--- src/rtl/mux_slot_scheduler_if.sv ---
// Bus between the four requesters and the slot scheduler that owns the shared output bit.
// Signalling: req is a level held while a requester wants the output; rel is a one-cycle
// pulse honoured only for the granted index; gnt/sel/y_en/busy/timeout are registered.
interface mux_slot_scheduler_if;
  logic       ena;
  logic [3:0] req;
  logic [3:0] rel;
  logic [3:0] gnt;
  logic [1:0] sel;
  logic       y_en;
  logic       busy;
  logic       timeout;

  modport master (
    output ena, req, rel,
    input  gnt, sel, y_en, busy, timeout
  );

  modport slave (
    input  ena, req, rel,
    output gnt, sel, y_en, busy, timeout
  );
endinterface

--- src/rtl/mux_slot_scheduler.sv ---
// Round-robin time-slot scheduler for a 4:1 shared output: bounded grants of at most
// SLOT_CYCLES cycles, separated by a single turnaround (GAP) cycle.
module mux_slot_scheduler #(
  parameter int unsigned SLOT_CYCLES = 4,
  parameter int unsigned CNT_W       = 8
) (
  input  logic                  clk,
  input  logic                  rst,
  mux_slot_scheduler_if.slave   bus,
  output logic [1:0]            o_dbg_state
);

  typedef enum logic [1:0] {
    S_IDLE  = 2'd0,
    S_GRANT = 2'd1,
    S_GAP   = 2'd2
  } state_t;

  localparam logic [CNT_W-1:0] CNT_LOAD = CNT_W'(SLOT_CYCLES - 1);

  state_t           r_state, w_nxt_state;
  logic [1:0]       r_ptr, w_nxt_ptr;
  logic [1:0]       r_idx, w_nxt_idx;
  logic [CNT_W-1:0] r_cnt, w_nxt_cnt;
  logic [3:0]       r_gnt, w_nxt_gnt;
  logic [1:0]       r_sel, w_nxt_sel;
  logic             r_y_en, w_nxt_y_en;
  logic             r_busy, w_nxt_busy;
  logic             r_timeout, w_nxt_timeout;

  logic [1:0]       w_win;
  logic [1:0]       w_cand;
  logic             w_found;
  logic             w_any;
  logic             w_end_normal;

  // Search starts at r_ptr; in GAP r_ptr already points past the previous owner.
  always_comb begin
    w_win   = r_ptr;
    w_cand  = r_ptr;
    w_found = 1'b0;
    for (int i = 0; i < 4; i++) begin
      w_cand = r_ptr + 2'(i);
      if (!w_found && bus.req[w_cand]) begin
        w_win   = w_cand;
        w_found = 1'b1;
      end
    end
  end

  assign w_any        = |bus.req;
  assign w_end_normal = bus.rel[r_idx] | ~bus.req[r_idx];

  always_comb begin
    w_nxt_state   = r_state;
    w_nxt_ptr     = r_ptr;
    w_nxt_idx     = r_idx;
    w_nxt_cnt     = r_cnt;
    w_nxt_gnt     = r_gnt;
    w_nxt_sel     = r_sel;
    w_nxt_y_en    = r_y_en;
    w_nxt_busy    = r_busy;
    w_nxt_timeout = 1'b0;

    unique case (r_state)
      S_IDLE, S_GAP: begin
        if (w_any) begin
          w_nxt_state = S_GRANT;
          w_nxt_idx   = w_win;
          w_nxt_cnt   = CNT_LOAD;
          w_nxt_gnt   = 4'b0001 << w_win;
          w_nxt_sel   = w_win;
          w_nxt_y_en  = 1'b1;
          w_nxt_busy  = 1'b1;
        end else begin
          w_nxt_state = S_IDLE;
          w_nxt_gnt   = 4'b0000;
          w_nxt_y_en  = 1'b0;
          w_nxt_busy  = 1'b0;
        end
      end
      S_GRANT: begin
        // Release wins over expiry, so a coincident rel never reports a timeout.
        if (w_end_normal || (r_cnt == '0)) begin
          w_nxt_state   = S_GAP;
          w_nxt_ptr     = r_idx + 2'd1;
          w_nxt_gnt     = 4'b0000;
          w_nxt_y_en    = 1'b0;
          w_nxt_busy    = 1'b1;
          w_nxt_timeout = ~w_end_normal;
        end else begin
          w_nxt_cnt = r_cnt - 1'b1;
        end
      end
      default: begin
        w_nxt_state = S_IDLE;
        w_nxt_gnt   = 4'b0000;
        w_nxt_y_en  = 1'b0;
        w_nxt_busy  = 1'b0;
      end
    endcase
  end

  always_ff @(posedge clk) begin
    if (rst) begin
      r_state   <= S_IDLE;
      r_ptr     <= 2'd0;
      r_idx     <= 2'd0;
      r_cnt     <= '0;
      r_gnt     <= 4'b0000;
      r_sel     <= 2'd0;
      r_y_en    <= 1'b0;
      r_busy    <= 1'b0;
      r_timeout <= 1'b0;
    end else if (bus.ena) begin
      r_state   <= w_nxt_state;
      r_ptr     <= w_nxt_ptr;
      r_idx     <= w_nxt_idx;
      r_cnt     <= w_nxt_cnt;
      r_gnt     <= w_nxt_gnt;
      r_sel     <= w_nxt_sel;
      r_y_en    <= w_nxt_y_en;
      r_busy    <= w_nxt_busy;
      r_timeout <= w_nxt_timeout;
    end else begin
      r_timeout <= 1'b0;
    end
  end

  assign bus.gnt     = r_gnt;
  assign bus.sel     = r_sel;
  assign bus.y_en    = r_y_en;
  assign bus.busy    = r_busy;
  assign bus.timeout = r_timeout;
  assign o_dbg_state = r_state;

  a_gnt_onehot0 : assert property (@(posedge clk) disable iff (rst) $onehot0(r_gnt));
  a_y_en_match  : assert property (@(posedge clk) disable iff (rst) r_y_en == (|r_gnt));
  a_sel_match   : assert property (@(posedge clk) disable iff (rst) r_y_en |-> r_gnt[r_sel]);

endmodule

--- src/flat_wrapper.sv ---
// flat-port wrapper written by rule: the top's interface ports become plain ports
module mux_slot_scheduler_flat 
#(
  parameter int unsigned SLOT_CYCLES = 4,
  parameter int unsigned CNT_W       = 8
)
  (clk, rst, o_dbg_state, bus_ena, bus_req, bus_rel, bus_gnt, bus_sel, bus_y_en, bus_busy, bus_timeout);
  mux_slot_scheduler_if bus_i ();
  input  logic clk;
  input  logic rst;
  output logic [1:0] o_dbg_state;
  input wire logic [$bits(bus_i.ena)-1:0] bus_ena;
  input wire logic [$bits(bus_i.req)-1:0] bus_req;
  input wire logic [$bits(bus_i.rel)-1:0] bus_rel;
  output wire logic [$bits(bus_i.gnt)-1:0] bus_gnt;
  output wire logic [$bits(bus_i.sel)-1:0] bus_sel;
  output wire logic [$bits(bus_i.y_en)-1:0] bus_y_en;
  output wire logic [$bits(bus_i.busy)-1:0] bus_busy;
  output wire logic [$bits(bus_i.timeout)-1:0] bus_timeout;
  assign bus_i.ena = bus_ena;
  assign bus_i.req = bus_req;
  assign bus_i.rel = bus_rel;
  assign bus_gnt = bus_i.gnt;
  assign bus_sel = bus_i.sel;
  assign bus_y_en = bus_i.y_en;
  assign bus_busy = bus_i.busy;
  assign bus_timeout = bus_i.timeout;
  mux_slot_scheduler #(.SLOT_CYCLES(SLOT_CYCLES), .CNT_W(CNT_W)) u_core (.clk(clk), .rst(rst), .bus(bus_i), .o_dbg_state(o_dbg_state));
endmodule
--- config.mk ---
export PLATFORM = ihp-sg13g2
export DESIGN_NAME = mux_slot_scheduler_flat
export DESIGN_NICKNAME = d
export VERILOG_FILES = /design/src/rtl/mux_slot_scheduler_if.sv /design/src/rtl/mux_slot_scheduler.sv /design/src/flat_wrapper.sv
export SDC_FILE = /design/constraint.sdc
export NUM_CORES = 1
export LEC_CHECK = 0
export BUFFER_PORTS_ARGS = -buffer_cell sg13g2_buf_2
export CAP_MARGIN = 20
export CORE_AREA = 18 18 87 90
export CTS_CLUSTER_DIAMETER = 100
export DETAILED_ROUTE_END_ITERATION = 10
export DIE_AREA = 0 0 105 108
export PLACE_DENSITY = 0.71
export SLEW_MARGIN = 20
export SYNTH_ARGS = -nofsm -noshare
export SYNTH_HDL_FRONTEND = slang
export SYNTH_SLANG_ARGS = --single-unit
--- constraint.sdc ---
create_clock -name clk -period 2.4 [get_ports clk]
set_clock_uncertainty 0.15 [all_clocks]
set_input_delay 0.24 -clock clk [delete_from_list [all_inputs] [get_ports clk]]
set_output_delay 0.24 -clock clk [all_outputs]
set_load 0.03 [all_outputs]
--- ihp-sg13g2_excerpts/config.mk ---
# Excerpt of ihp-sg13g2/config.mk
# A value set with ?= is a default, which the design's own settings replace.
export DONT_USE_CELLS += \
sg13g2_lgcp_1 \
sg13g2_sighold \
sg13g2_slgcp_1 \
sg13g2_dfrbp_2
export IO_PLACER_V ?= Metal2
export IO_PLACER_H ?= Metal3
export MIN_ROUTING_LAYER    ?= Metal2
export MAX_ROUTING_LAYER    ?= Metal5
--- ihp-sg13g2_excerpts/tech.lef ---
# Excerpt of ihp-sg13g2/lef/sg13g2_tech.lef
LAYER Metal1
  TYPE ROUTING ;
  DIRECTION HORIZONTAL ;
  PITCH 0.42 ;
  WIDTH 0.16 ;
END Metal1
LAYER Metal2
  TYPE ROUTING ;
  DIRECTION VERTICAL ;
  PITCH 0.48 ;
  WIDTH 0.20 ;
END Metal2
LAYER Metal3
  TYPE ROUTING ;
  DIRECTION HORIZONTAL ;
  PITCH 0.42 ;
  WIDTH 0.20 ;
END Metal3
LAYER Metal4
  TYPE ROUTING ;
  DIRECTION VERTICAL ;
  PITCH 0.48 ;
  WIDTH 0.20 ;
END Metal4
LAYER Metal5
  TYPE ROUTING ;
  DIRECTION HORIZONTAL ;
  PITCH 0.42 ;
  WIDTH 0.20 ;
END Metal5
# Excerpt of ihp-sg13g2/lef/sg13g2_stdcell.lef
SITE CoreSite
  CLASS CORE ;
  SIZE 0.48 BY 3.78 ;
END CoreSite
--- ihp-sg13g2_excerpts/setRC.tcl ---
# Excerpt of ihp-sg13g2/setRC.tcl
# Resistance in kohm and capacitance in pF, per um of wire. Final timing uses extracted values instead.
set_layer_rc -layer Metal2 -resistance 2.53519E-03 -capacitance 1.69121E-04
set_layer_rc -layer Metal3 -resistance 1.54329E-03 -capacitance 1.82832E-04
set_layer_rc -layer Metal4 -resistance 6.31424E-04 -capacitance 1.66454E-04
set_layer_rc -layer Metal5 -resistance 6.84051E-04 -capacitance 8.57431E-05
set_wire_rc -signal -resistance 2.07259E-03 -capacitance 1.73072E-04
set_wire_rc -clock -resistance 2.48603E-03 -capacitance 1.44812E-04
--- ihp-sg13g2_excerpts/cells.lib ---
/* Parts of the Liberty data used for synthesis and timing (excerpt, values as in the source).
   Cells: for some kinds of gate, the type with the most instances after synthesis of run 1. Some
   cells of the worst setup path after layout of run 1 are included. Some of that path's arcs have
   their delay table, in full. Where several tables fit an arc's edges, the slowest sets its delay;
   tables that set no delay on this path are left out. Further tables are examples, with their first
   few index points only. Everything else is left out. */
/* ihp-sg13g2/lib/sg13g2_stdcell_typ_1p20V_25C.lib */
library (sg13g2_stdcell_typ_1p20V_25C) {
  delay_model : table_lookup;
  capacitive_load_unit (1,pf);
  leakage_power_unit : "1pW";
  time_unit : "1ns";
  voltage_unit : "1V";
  nom_temperature : 25;
  nom_voltage : 1.2;
  operating_conditions (sg13g2_stdcell_typ_1p20V_25C) {
    process : 1;
    temperature : 25;
    voltage : 1.2;
  }
  power_lut_template (POWER_7x7ds1) {
    variable_1 : input_transition_time;
    variable_2 : total_output_net_capacitance;
  }
  lu_table_template (TIMING_DELAY_7x7ds1) {
    variable_1 : input_net_transition;
    variable_2 : total_output_net_capacitance;
  }
  power_lut_template (passive_POWER_7x1ds1) {
    variable_1 : input_transition_time;
  }
  cell (sg13g2_a22oi_1) {
    area : 10.8486;
    pin (Y) {
      direction : "output";
      function : "!((A1*A2)+(B1*B2))";
      max_capacitance : 0.3;
      timing () {
        related_pin : "A1";
        timing_sense : negative_unate;
        timing_type : combinational;
        when : "(A2 * B1)";
        cell_fall (TIMING_DELAY_7x7ds1) {
          index_1 ("0.0186, 0.0966, 0.174, 0.3294, 0.6408, 1.263, 2.5074");
          index_2 ("0.001, 0.0234, 0.039, 0.0648, 0.108, 0.18, 0.3");
          values ( \
            "0.0444888, 0.13967, 0.203851, 0.309468, 0.486088, 0.779738, 1.26916", \
            "0.0760862, 0.181709, 0.246306, 0.351995, 0.528418, 0.822452, 1.31172", \
            "0.0964667, 0.219119, 0.286968, 0.394017, 0.570446, 0.864198, 1.35382", \
            "0.125164, 0.278817, 0.357611, 0.473245, 0.653671, 0.947439, 1.43627", \
            "0.165257, 0.368365, 0.467166, 0.605635, 0.80794, 1.11461, 1.60538", \
            "0.218782, 0.495993, 0.626001, 0.805434, 1.05386, 1.40935, 1.93562", \
            "0.289321, 0.667657, 0.847273, 1.08691, 1.41549, 1.86299, 2.49097" \
          );
        }
      }
    }
    pin (A1) {
      direction : "input";
      capacitance : 0.00310361;
    }
    pin (A2) {
      direction : "input";
      capacitance : 0.00309569;
    }
    pin (B1) {
      direction : "input";
      capacitance : 0.00303787;
    }
    pin (B2) {
      direction : "input";
      capacitance : 0.00301539;
    }
  }
  cell (sg13g2_dfrbpq_1) {
    area : 48.9888;
    cell_leakage_power : 510.516;
    pin (Q) {
      direction : "output";
      function : "IQ";
      max_capacitance : 0.3;
    }
    pin (CLK) {
      direction : "input";
      capacitance : 0.00276968;
      internal_power () {
        rise_power (passive_POWER_7x1ds1) {
          index_1 ("0.0186, 0.0966, 0.174");
          values ( \
            "0.0110468, 0.0106605, 0.0106869" \
          );
        }
      }
    }
    pin (D) {
      direction : "input";
      capacitance : 0.00141962;
    }
    pin (RESET_B) {
      direction : "input";
      capacitance : 0.00508666;
    }
    ff (IQ,IQN) {
      clear : "RESET_B'";
      clocked_on : "CLK";
      next_state : "D";
    }
  }
  cell (sg13g2_nand2_1) {
    area : 7.2576;
    cell_leakage_power : 81.2456;
    pin (Y) {
      direction : "output";
      function : "!(A*B)";
      max_capacitance : 0.3;
    }
    pin (A) {
      direction : "input";
      capacitance : 0.00288593;
    }
    pin (B) {
      direction : "input";
      capacitance : 0.00297812;
    }
  }
  cell (sg13g2_nor2_1) {
    area : 7.2576;
    cell_leakage_power : 82.9235;
    pin (Y) {
      direction : "output";
      function : "!(A+B)";
      max_capacitance : 0.3;
    }
    pin (A) {
      direction : "input";
      capacitance : 0.00304068;
    }
    pin (B) {
      direction : "input";
      capacitance : 0.00291906;
    }
  }
  cell (sg13g2_nor3_1) {
    area : 9.072;
    pin (Y) {
      direction : "output";
      function : "!(A+B+C)";
      max_capacitance : 0.3;
      timing () {
        related_pin : "B";
        timing_sense : negative_unate;
        timing_type : combinational;
        cell_rise (TIMING_DELAY_7x7ds1) {
          index_1 ("0.0186, 0.0966, 0.174, 0.3294, 0.6408, 1.263, 2.5074");
          index_2 ("0.001, 0.0234, 0.039, 0.0648, 0.108, 0.18, 0.3");
          values ( \
            "0.0713288, 0.270165, 0.406929, 0.632144, 1.00944, 1.63824, 2.68612", \
            "0.0964829, 0.298894, 0.436026, 0.66196, 1.03993, 1.66866, 2.71678", \
            "0.112423, 0.325133, 0.462346, 0.688677, 1.06671, 1.69619, 2.74478", \
            "0.133441, 0.375226, 0.51581, 0.743072, 1.12124, 1.75103, 2.80035", \
            "0.161297, 0.45986, 0.614888, 0.851935, 1.23404, 1.86441, 2.91316", \
            "0.203621, 0.587076, 0.772111, 1.03961, 1.44614, 2.08793, 3.13766", \
            "0.268895, 0.768212, 1.00489, 1.33168, 1.80298, 2.50073, 3.58586" \
          );
        }
      }
    }
    pin (A) {
      direction : "input";
      capacitance : 0.00301098;
    }
    pin (B) {
      direction : "input";
      capacitance : 0.00302226;
    }
    pin (C) {
      direction : "input";
      capacitance : 0.00289876;
    }
  }
  cell (sg13g2_o21ai_1) {
    area : 9.072;
    cell_leakage_power : 126.64;
    pin (Y) {
      direction : "output";
      function : "!((A1+A2)*B1)";
      max_capacitance : 0.3;
      timing () {
        related_pin : "B1";
        timing_sense : negative_unate;
        timing_type : combinational;
        when : "(!A1 * A2)";
        cell_rise (TIMING_DELAY_7x7ds1) {
          index_1 ("0.0186, 0.0966, 0.174, 0.3294, 0.6408, 1.263, 2.5074");
          index_2 ("0.001, 0.0234, 0.039, 0.0648, 0.108, 0.18, 0.3");
          values ( \
            "0.0262113, 0.103863, 0.156151, 0.242507, 0.386914, 0.627693, 1.0289", \
            "0.049992, 0.147256, 0.200681, 0.287231, 0.43188, 0.672791, 1.0747", \
            "0.0625123, 0.18345, 0.241251, 0.329751, 0.474512, 0.715363, 1.11694", \
            "0.0802571, 0.241576, 0.311932, 0.411152, 0.56194, 0.803997, 1.20556", \
            "0.103777, 0.328262, 0.421662, 0.547293, 0.722422, 0.979961, 1.38616", \
            "0.13537, 0.446501, 0.576663, 0.744918, 0.972709, 1.28196, 1.72688", \
            "0.176977, 0.604649, 0.788552, 1.02673, 1.33513, 1.7471, 2.29607" \
          );
        }
      }
      internal_power () {
        related_pin : "B1";
        rise_power (POWER_7x7ds1) {
          index_1 ("0.0186, 0.0966, 0.174");
          index_2 ("0.001, 0.0234, 0.039");
          values ( \
            "0.00172614, 0.00224959, 0.00224182", \
            "0.00156982, 0.00200902, 0.00204874", \
            "0.00172095, 0.00186158, 0.00200056" \
          );
        }
      }
    }
    pin (A1) {
      direction : "input";
      capacitance : 0.00337155;
    }
    pin (A2) {
      direction : "input";
      capacitance : 0.0033406;
    }
    pin (B1) {
      direction : "input";
      capacitance : 0.00320963;
    }
  }
}
### The excerpt's cells in the synthesized netlist of run 1

Instances and area:

| cell type | count | area of all instances (um2) |
|---|---|---|
| dfrbpq_1 | 20 | 979.8 |
| o21ai_1 | 14 | 127.0 |
| nor2_1 | 14 | 101.6 |
| nand2_1 | 12 | 87.1 |
| nor3_1 | 6 | 54.4 |
| a22oi_1 | 3 | 32.5 |
| types not in the excerpt (24) | 76 | 845.5 |
| total | 145 | 2228.0 |

### Cell delays on the worst setup path of the routed design of run 1

Loads are pin plus wire capacitance. Wire resistance can move a delay away from a plain table lookup.

| launch | value |
|---|---|
| path type | register to register |
| launch clock arrival | 0.1898 ns |

Arc by arc:

| cell type | timing arc | transitions | wire delay to the input (ns) | input slew (ns) | load capacitance (pF) | cell delay (ns) |
|---|---|---|---|---|---|---|
| dfrbpq_1 | CLK->Q | rise->rise | 0.0000 | 0.0540 | 0.0387 | 0.2808 |
| mux4_1 | S0->X | rise->fall | 0.0008 | 0.1619 | 0.0209 | 0.3270 |
| nor3_1 | B->Y | fall->rise | 0.0003 | 0.0978 | 0.0200 | 0.2685 |
| a22oi_1 | A1->Y | rise->fall | 0.0004 | 0.2829 | 0.0041 | 0.1366 |
| o21ai_1 | B1->Y | fall->rise | 0.0000 | 0.0939 | 0.0029 | 0.0575 |

| at the end point | value |
|---|---|
| data arrival time | 1.2617 ns |
| data required time | 2.3162 ns |
| slack | 1.0545 ns |

==> run_results.csv, run 1 <==
group,metric,value,unit
clocking,htreeDepth,2,
worst_setup_path,regToRegStartpoint,"u_core.r_idx[1]$_SDFFE_PP0P_",
pwr,power.total,715,uW
worst_setup_path,crit_arrival,1.26,ns
routing,ant_nets,0,
logic_synthesis,synth_mux_area_share,4.23,%
logic_synthesis,syn_area,2230,um^2
timing,relSlewSlack,88.1,%
logic_synthesis,post_synth_inst_count,145,
placed_design,gp_congestion,0.514,
flow_run,cap_violations,0,
timing,drv_fanout,0,
routing,vias_per_cell,5.78,
timing,fin_crit,1.35,ns
worst_setup_path,path_delay_family,"multiplexers",
die,initial_core_util,47.7,%
cells_and_area,antenna_cells,0,
placed_design,dp_hpwl,3050,um
logic_synthesis,syn_avg_cell_area,15.4,um^2
cells_and_area,drive_gt1_share,14.8,%
worst_setup_path,rrSetupSlack,1.05,ns
worst_setup_path,rr_worst_depth,4,
pwr,p_leak,0.139,uW
logic_synthesis,synth_area_leaders,"dfrbpq_1 (44%), o21ai_1 (5.7%), nor2_1 (4.6%)",
logic_synthesis,synth_ff_type,"dfrbpq_1",
worst_setup_path,crit_start,"u_core.r_idx[1]$_SDFFE_PP0P_",
cells_and_area,nets,202,
clocking,cts_setup_buffers,0,
worst_setup_path,cp.required,2.32,ns
timing,rsz0062_at_grt,"no",
logic_synthesis,ys_seq_area_share,44.0,%
cells_and_area,area_growth,15.5,%
logic_synthesis,synth-simple-area-share,30.9,%
grt,antenna_found_initial,0,
timing,setup-violations-final,0,
grt,grt-ovfl-total,0,
grt,grt_usage,5.27,%
routing,routed_wl,3830,um
worst_setup_path,cp.buffers_inverters,0,
logic_synthesis,synth_compound_area_share,16.4,%
cells_and_area,final.fill_count,274,
routing,drc_errors,0,
worst_setup_path,timing.rr.end,"u_core.r_cnt[3]$_SDFFE_PP0P_",
logic_synthesis,synth_seq_cells,20,
clocking,clockBufferDepth,2,
worst_setup_path,critPathCaptureType,"flip-flop",
timing,hold_ws,0.0598,ns
die,die_width,105,um
logic_synthesis,yosys.area.top_type,"dfrbpq_1",
hold_path,min_path_type,"in2reg",
die,core,4670,um^2
die,rows,18,
clocking,cts_sinks,20,
worst_setup_path,crit_path_end,"u_core.r_cnt[3]$_SDFFE_PP0P_",
grt,grt_pass1_vias,1129,
routing,route.metal3.wl,1610,um
grt,grt_max_degree,9,
timing,worstMarginPinSlew,0.300,ns
routing,routedWlPerCell,20.3,um
timing,tns,0,ns
worst_setup_path,cp.depth,4,
logic_synthesis,yosysWarnings,1,
clocking,numCtsBuffers,5,
logic_synthesis,synth_comb_area_leader,"simple AND/OR/NAND/NOR gates",
routing,metal2Wirelength,2100,um
logic_synthesis,synth.distinct_cells,30,
worst_setup_path,cpMaxStageDelayCell,"mux4_1",
logic_synthesis,synth-xor-area-share,0.651,%
worst_setup_path,cp_cell_sequence,"mux4_1, nor3_1, a22oi_1, o21ai_1",
clocking,cts-root-buf,"buf_2",
worst_setup_path,start_kind,"flip-flop",
run_status,status,"completed",
cells_and_area,final_cell_mix,"buf_2 (26), dfrbpq_1 (20), tiehi (20)",
routing,dr.pass1.iters,4,
die,io_pins,22,
grt,grt_pass1_wl,6600,um
pwr,ir_drop,2.63,mV
routing,num_vias,1092,
timing,hold_viol,0,
timing,fin_crit_sh,56.1,%
routing,first_iter_violations,84,
worst_setup_path,critical_path.max_stage_delay,0.33,ns
die,dieArea,11300,um^2
clocking,clk_latency,0.19,ns
placed_design,numPortBuffers,21,
routing,dr_wl_metal4,93,um
timing,fmax,743,MHz
worst_setup_path,critPathKind,"reg2reg",
die,die_y,108,um
clocking,cts_tree,"built",
timing,finalMaxSlewViolations,0,
pwr,power.density,278,nW/um^2
worst_setup_path,worstPathMaxFanout,5,
clocking,clk_pin_slew_worst_paths,0.06,ns
die,nWellTaps,0,
clocking,ctsResizeCount,0,
cells_and_area,final_common_cell,"buf_2",
clocking,postCtsHoldBufs,0,
logic_synthesis,synth_top_area_share,44.0,%
cell usage after synthesis, types with 3 or more instances:
cell / count
and3_1: 4
dfrbpq_1: 20
nor4_1: 3
inv_1: 5
and2_1: 3
nand3_1: 3
nand2_1: 12
nor2_1: 14
o21ai_1: 14
a21oi_1: 11
nand2b_1: 11
nor3_1: 6
nor2b_1: 10
a22oi_1: 3
a21o_1: 6
worst min-delay path by stage:
stage | slack [ns] | cells past startpoint | startpoint | endpoint
2_1_floorplan | 0.12 | 2 | u_core.r_cnt[7]$_SDFFE_PP0P_ | u_core.r_cnt[7]$_SDFFE_PP0P_
3_3_place_gp | 0.13 | 2 | u_core.bus.busy$_SDFFE_PP0P_ | u_core.bus.busy$_SDFFE_PP0P_
3_5_place_dp | 0.15 | 1 | u_core.bus.gnt[3]$_SDFFE_PP0P_ | u_core.bus.gnt[3]$_SDFFE_PP0P_
4_1_cts | 0.05 | 2 | rst | u_core.r_cnt[5]$_SDFFE_PP0P_
5_1_grt | 0.06 | 2 | rst | u_core.r_cnt[6]$_SDFFE_PP0P_
6_report | 0.06 | 2 | rst | u_core.r_cnt[6]$_SDFFE_PP0P_
where the power goes:
group          internal (uW)  total, uW  switching [uW]
Combinational           49.8        121            70.8
Clock                   41.4        109            67.5
Sequential               471        485            14.0
Total                    563        715             152
layer usage:
metal	track usage (%)	share of wire (%)
Metal2	13.9	55
Metal3	7.81	42
Metal4	0	2.4
Metal5	0	0.86
state kept, by name, summed over array words and instances (netlist names):
signal	count
u_core.bus.busy	1
u_core.bus.gnt	4
u_core.bus.timeout	1
u_core.o_dbg_state	2
u_core.r_cnt	8
u_core.r_idx	2
u_core.r_ptr	2
final cells by class:
cell class	instances	area, um^2	share of cell area (%)
inverters	5	27.2	1.06
repair buffers	24	212	8.25
multi-input cells	115	1160	45.2
flip-flops and latches	20	980	38.1
clock buffers	5	45.4	1.76
tie cells	20	145	5.64
per-stage QoR:
step | setup WS [ns] | instance area, um^2 | instances | util (%)
detailed placement | 1.01 | 2530 | 184 | 54.1
finish | 1.05 | 2570 | 189 | 55.1
global route | 0.884 | 2570 | 189 | 55.1
CTS | 1.05 | 2570 | 189 | 55.1
floorplan | 1.12 | 2370 | 164 | -
global placement | 1.02 | 2530 | 184 | 54.1
cell families (layout without fill, tap and decap cells):
kind of cell | count (synthesis) | after routing
AOI/OAI and AO/OA | 36 | 36
xor gates and xnor gates | 1 | 1
buffers and inverters | 9 | 34
DFF | 20 | 20
muxes | 3 | 3
other | 1 | 20
and+or+nand+nor | 75 | 75
(Power assumes the default switching activity.)
==> run 2: changes to the inputs <==
- PLACE_DENSITY: 0.71 -> 0.73
- clock period: 2.4 -> 1.2 ns (I/O delays scaled with it)
==> run_results.csv, run 2 (synthesized netlist as in run 1, its figures left out) <==
group,metric,value,unit
run_status,status,"completed",
worst_setup_path,worstPathMaxFanout,4,
routing,routedWlPerCell,19.9,um
routing,routed_wl,4440,um
timing,drv_fanout,0,
cells_and_area,final_area,2930,um^2
pwr,swShare,22.6,%
routing,first_iter_violations,108,
die,core,4670,um^2
grt,grt-ovfl-total,0,
worst_setup_path,crit_arrival,1.11,ns
cells_and_area,final_common_cell,"buf_2",
worst_setup_path,cp.buffers_inverters,0,
timing,fmax,840,MHz
clocking,htreeDepth,2,
flow_run,cap_violations,0,
routing,ant_nets,0,
clocking,cts-root-buf,"buf_2",
routing,vias_per_cell,5.53,
die,nWellTaps,0,
cells_and_area,drive_gt1_share,25.6,%
pwr,power_frac_comb,20.6,%
pwr,p_int,1190,uW
worst_setup_path,cp.required,1.11,ns
pwr,ir_drop,2.98,mV
grt,antenna_found_initial,0,
die,rows,18,
hold_path,min_path_type,"in2reg",
cells_and_area,largest_reg_flops,8,
timing,relSlewSlack,91.5,%
cells_and_area,largest_register,"u_core.r_cnt",
clocking,cts_sinks,20,
timing,setup-violations-final,0,
cells_and_area,final_cell_mix,"buf_2 (35), buf_1 (27), tiehi (20)",
worst_setup_path,cp_cell_sequence,"mux4_1, o21ai_1, nand3_1, a221oi_1",
grt,grt_max_degree,9,
pwr,seqPwrFrac,62.5,%
timing,rsz0062_at_grt,"yes",
worst_setup_path,critPathKind,"reg2reg",
cells_and_area,area_growth,31.7,%
die,die_y,108,um
grt,grt_pass1_vias,1246,
pwr,p_leak,0.121,uW
cells_and_area,antenna_cells,0,
worst_setup_path,path_delay_family,"compound AO/OA/AOI/OAI gates",
cells_and_area,final.fill_count,254,
clocking,clk_latency,0.19,ns
die,die_width,105,um
worst_setup_path,critical_path.max_stage_delay,0.28,ns
clocking,numCtsBuffers,5,
grt,grt_usage,5.85,%
worst_setup_path,cpMaxStageDelayCell,"mux4_1",
pwr,p_clk_share,16.9,%
timing,worstMarginPinSlew,0.213,ns
clocking,clk_pin_slew_worst_paths,0.07,ns
routing,dr.pass1.iters,4,
cells_and_area,finalCoreUtilization,62.8,%
pwr,power.density,525,nW/um^2
die,initial_core_util,47.7,%
timing,finalMaxSlewViolations,0,
clocking,clockBufferDepth,2,
die,io_pins,22,
pwr,switching_power,348,uW
placed_design,numPortBuffers,21,
worst_setup_path,rrSetupSlack,0.009,ns
cells_and_area,nets,233,
timing,hold_viol,0,
worst_setup_path,critPathCaptureType,"flip-flop",
worst_setup_path,start_kind,"flip-flop",
routing,drc_errors,0,
placed_design,dp_hpwl,3600,um
routing,num_vias,1233,
die,dieArea,11300,um^2
placed_design,gp_congestion,0.552,
timing,fin_crit,1.19,ns
grt,grt_pass1_wl,7480,um
clocking,cts_tree,"built",
placed_design,place_area,2760,um^2
timing,fin_crit_sh,99.3,%
## run 2: cell types whose count changed in the layout (fill, tap and decap cells not counted), moves of 5 or more
cell / change
buf_1: +24
buf_2: +9
a21oi_1: -5
a21oi_2: +5
dfrbpq_1: -5
dfrbpq_2: +5
## run 2: cell type report
cell class                 count  area (um^2)  share of cell area [%]
sequential                    20          989                    33.7
timing repair buffer          55          463                    15.8
tie                           20          145                    4.95
clock buffer                   8         67.1                    2.29
multi-input combinational    115         1240                    42.4
inverter                       5         27.2                   0.928
## run 2: power groups by stage
stage | Combinational [uW] | Clock, uW | Sequential (uW)
6_report | 318 | 260 | 962
5_1_grt | 350 | 301 | 962
4_1_cts | 298 | 269 | 959
3_5_place_dp | 294 | 0 | 976
3_3_place_gp | 287 | 0 | 974
2_1_floorplan | 161 | 0 | 999
## run 2: metal layers
| layer | track usage (%) | routed length, um | vias to the layer above |
|---|---|---|---|
| Metal3 | 7.91 | 1670 | 34 |
| Metal2 | 16.3 | 2630 | 536 |
| Metal4 | 0.0411 | 139 | 0 |
| Metal5 | 0 | 0 | - |
| Metal1 | - | - | 663 |
## run 2: worst paths after layout
| path | start | endpoint | cells after the start |
|---|---|---|---|
| max reg2reg | u_core.r_idx[1]$_SDFFE_PP0P_ | u_core.r_cnt[1]$_SDFFE_PP0P_ | 4 |
| min | rst | u_core.r_cnt[3]$_SDFFE_PP0P_ | 3 |
| min reg2reg | u_core.bus.busy$_SDFFE_PP0P_ | u_core.bus.busy$_SDFFE_PP0P_ | 2 |
| max | u_core.r_idx[1]$_SDFFE_PP0P_ | u_core.r_cnt[1]$_SDFFE_PP0P_ | 4 |
## run 2: metrics by stage
step	TNS (ns)	cells	hold slack (ns)	total power, uW	setup WS [ns]
after CTS	0	221	0.00808	1530	0.000520
after global routing	-0.429	223	0.0352	1610	-0.0605
after detailed placement	-0.108	213	0.152	1270	-0.0282
after global placement	-0.00653	213	0.131	1260	-0.00455
final	0	223	0.0337	1540	0.00893
after floorplan	0	164	0.0971	1160	0.000276
## run 2: timing repair
item	4_1_cts	5_1_grt
hold endpoints to repair	0	1
hold buffers	0	1
pin swaps	0	17
endpoints found under the setup margin	5	18
setup buffers	0	1
gates resized for setup	3	19
## run 2: worst min-delay path, stage by stage
cell	delay, ns
buf_2	0.08
nand2b_1	0.09
o21ai_1	0.05
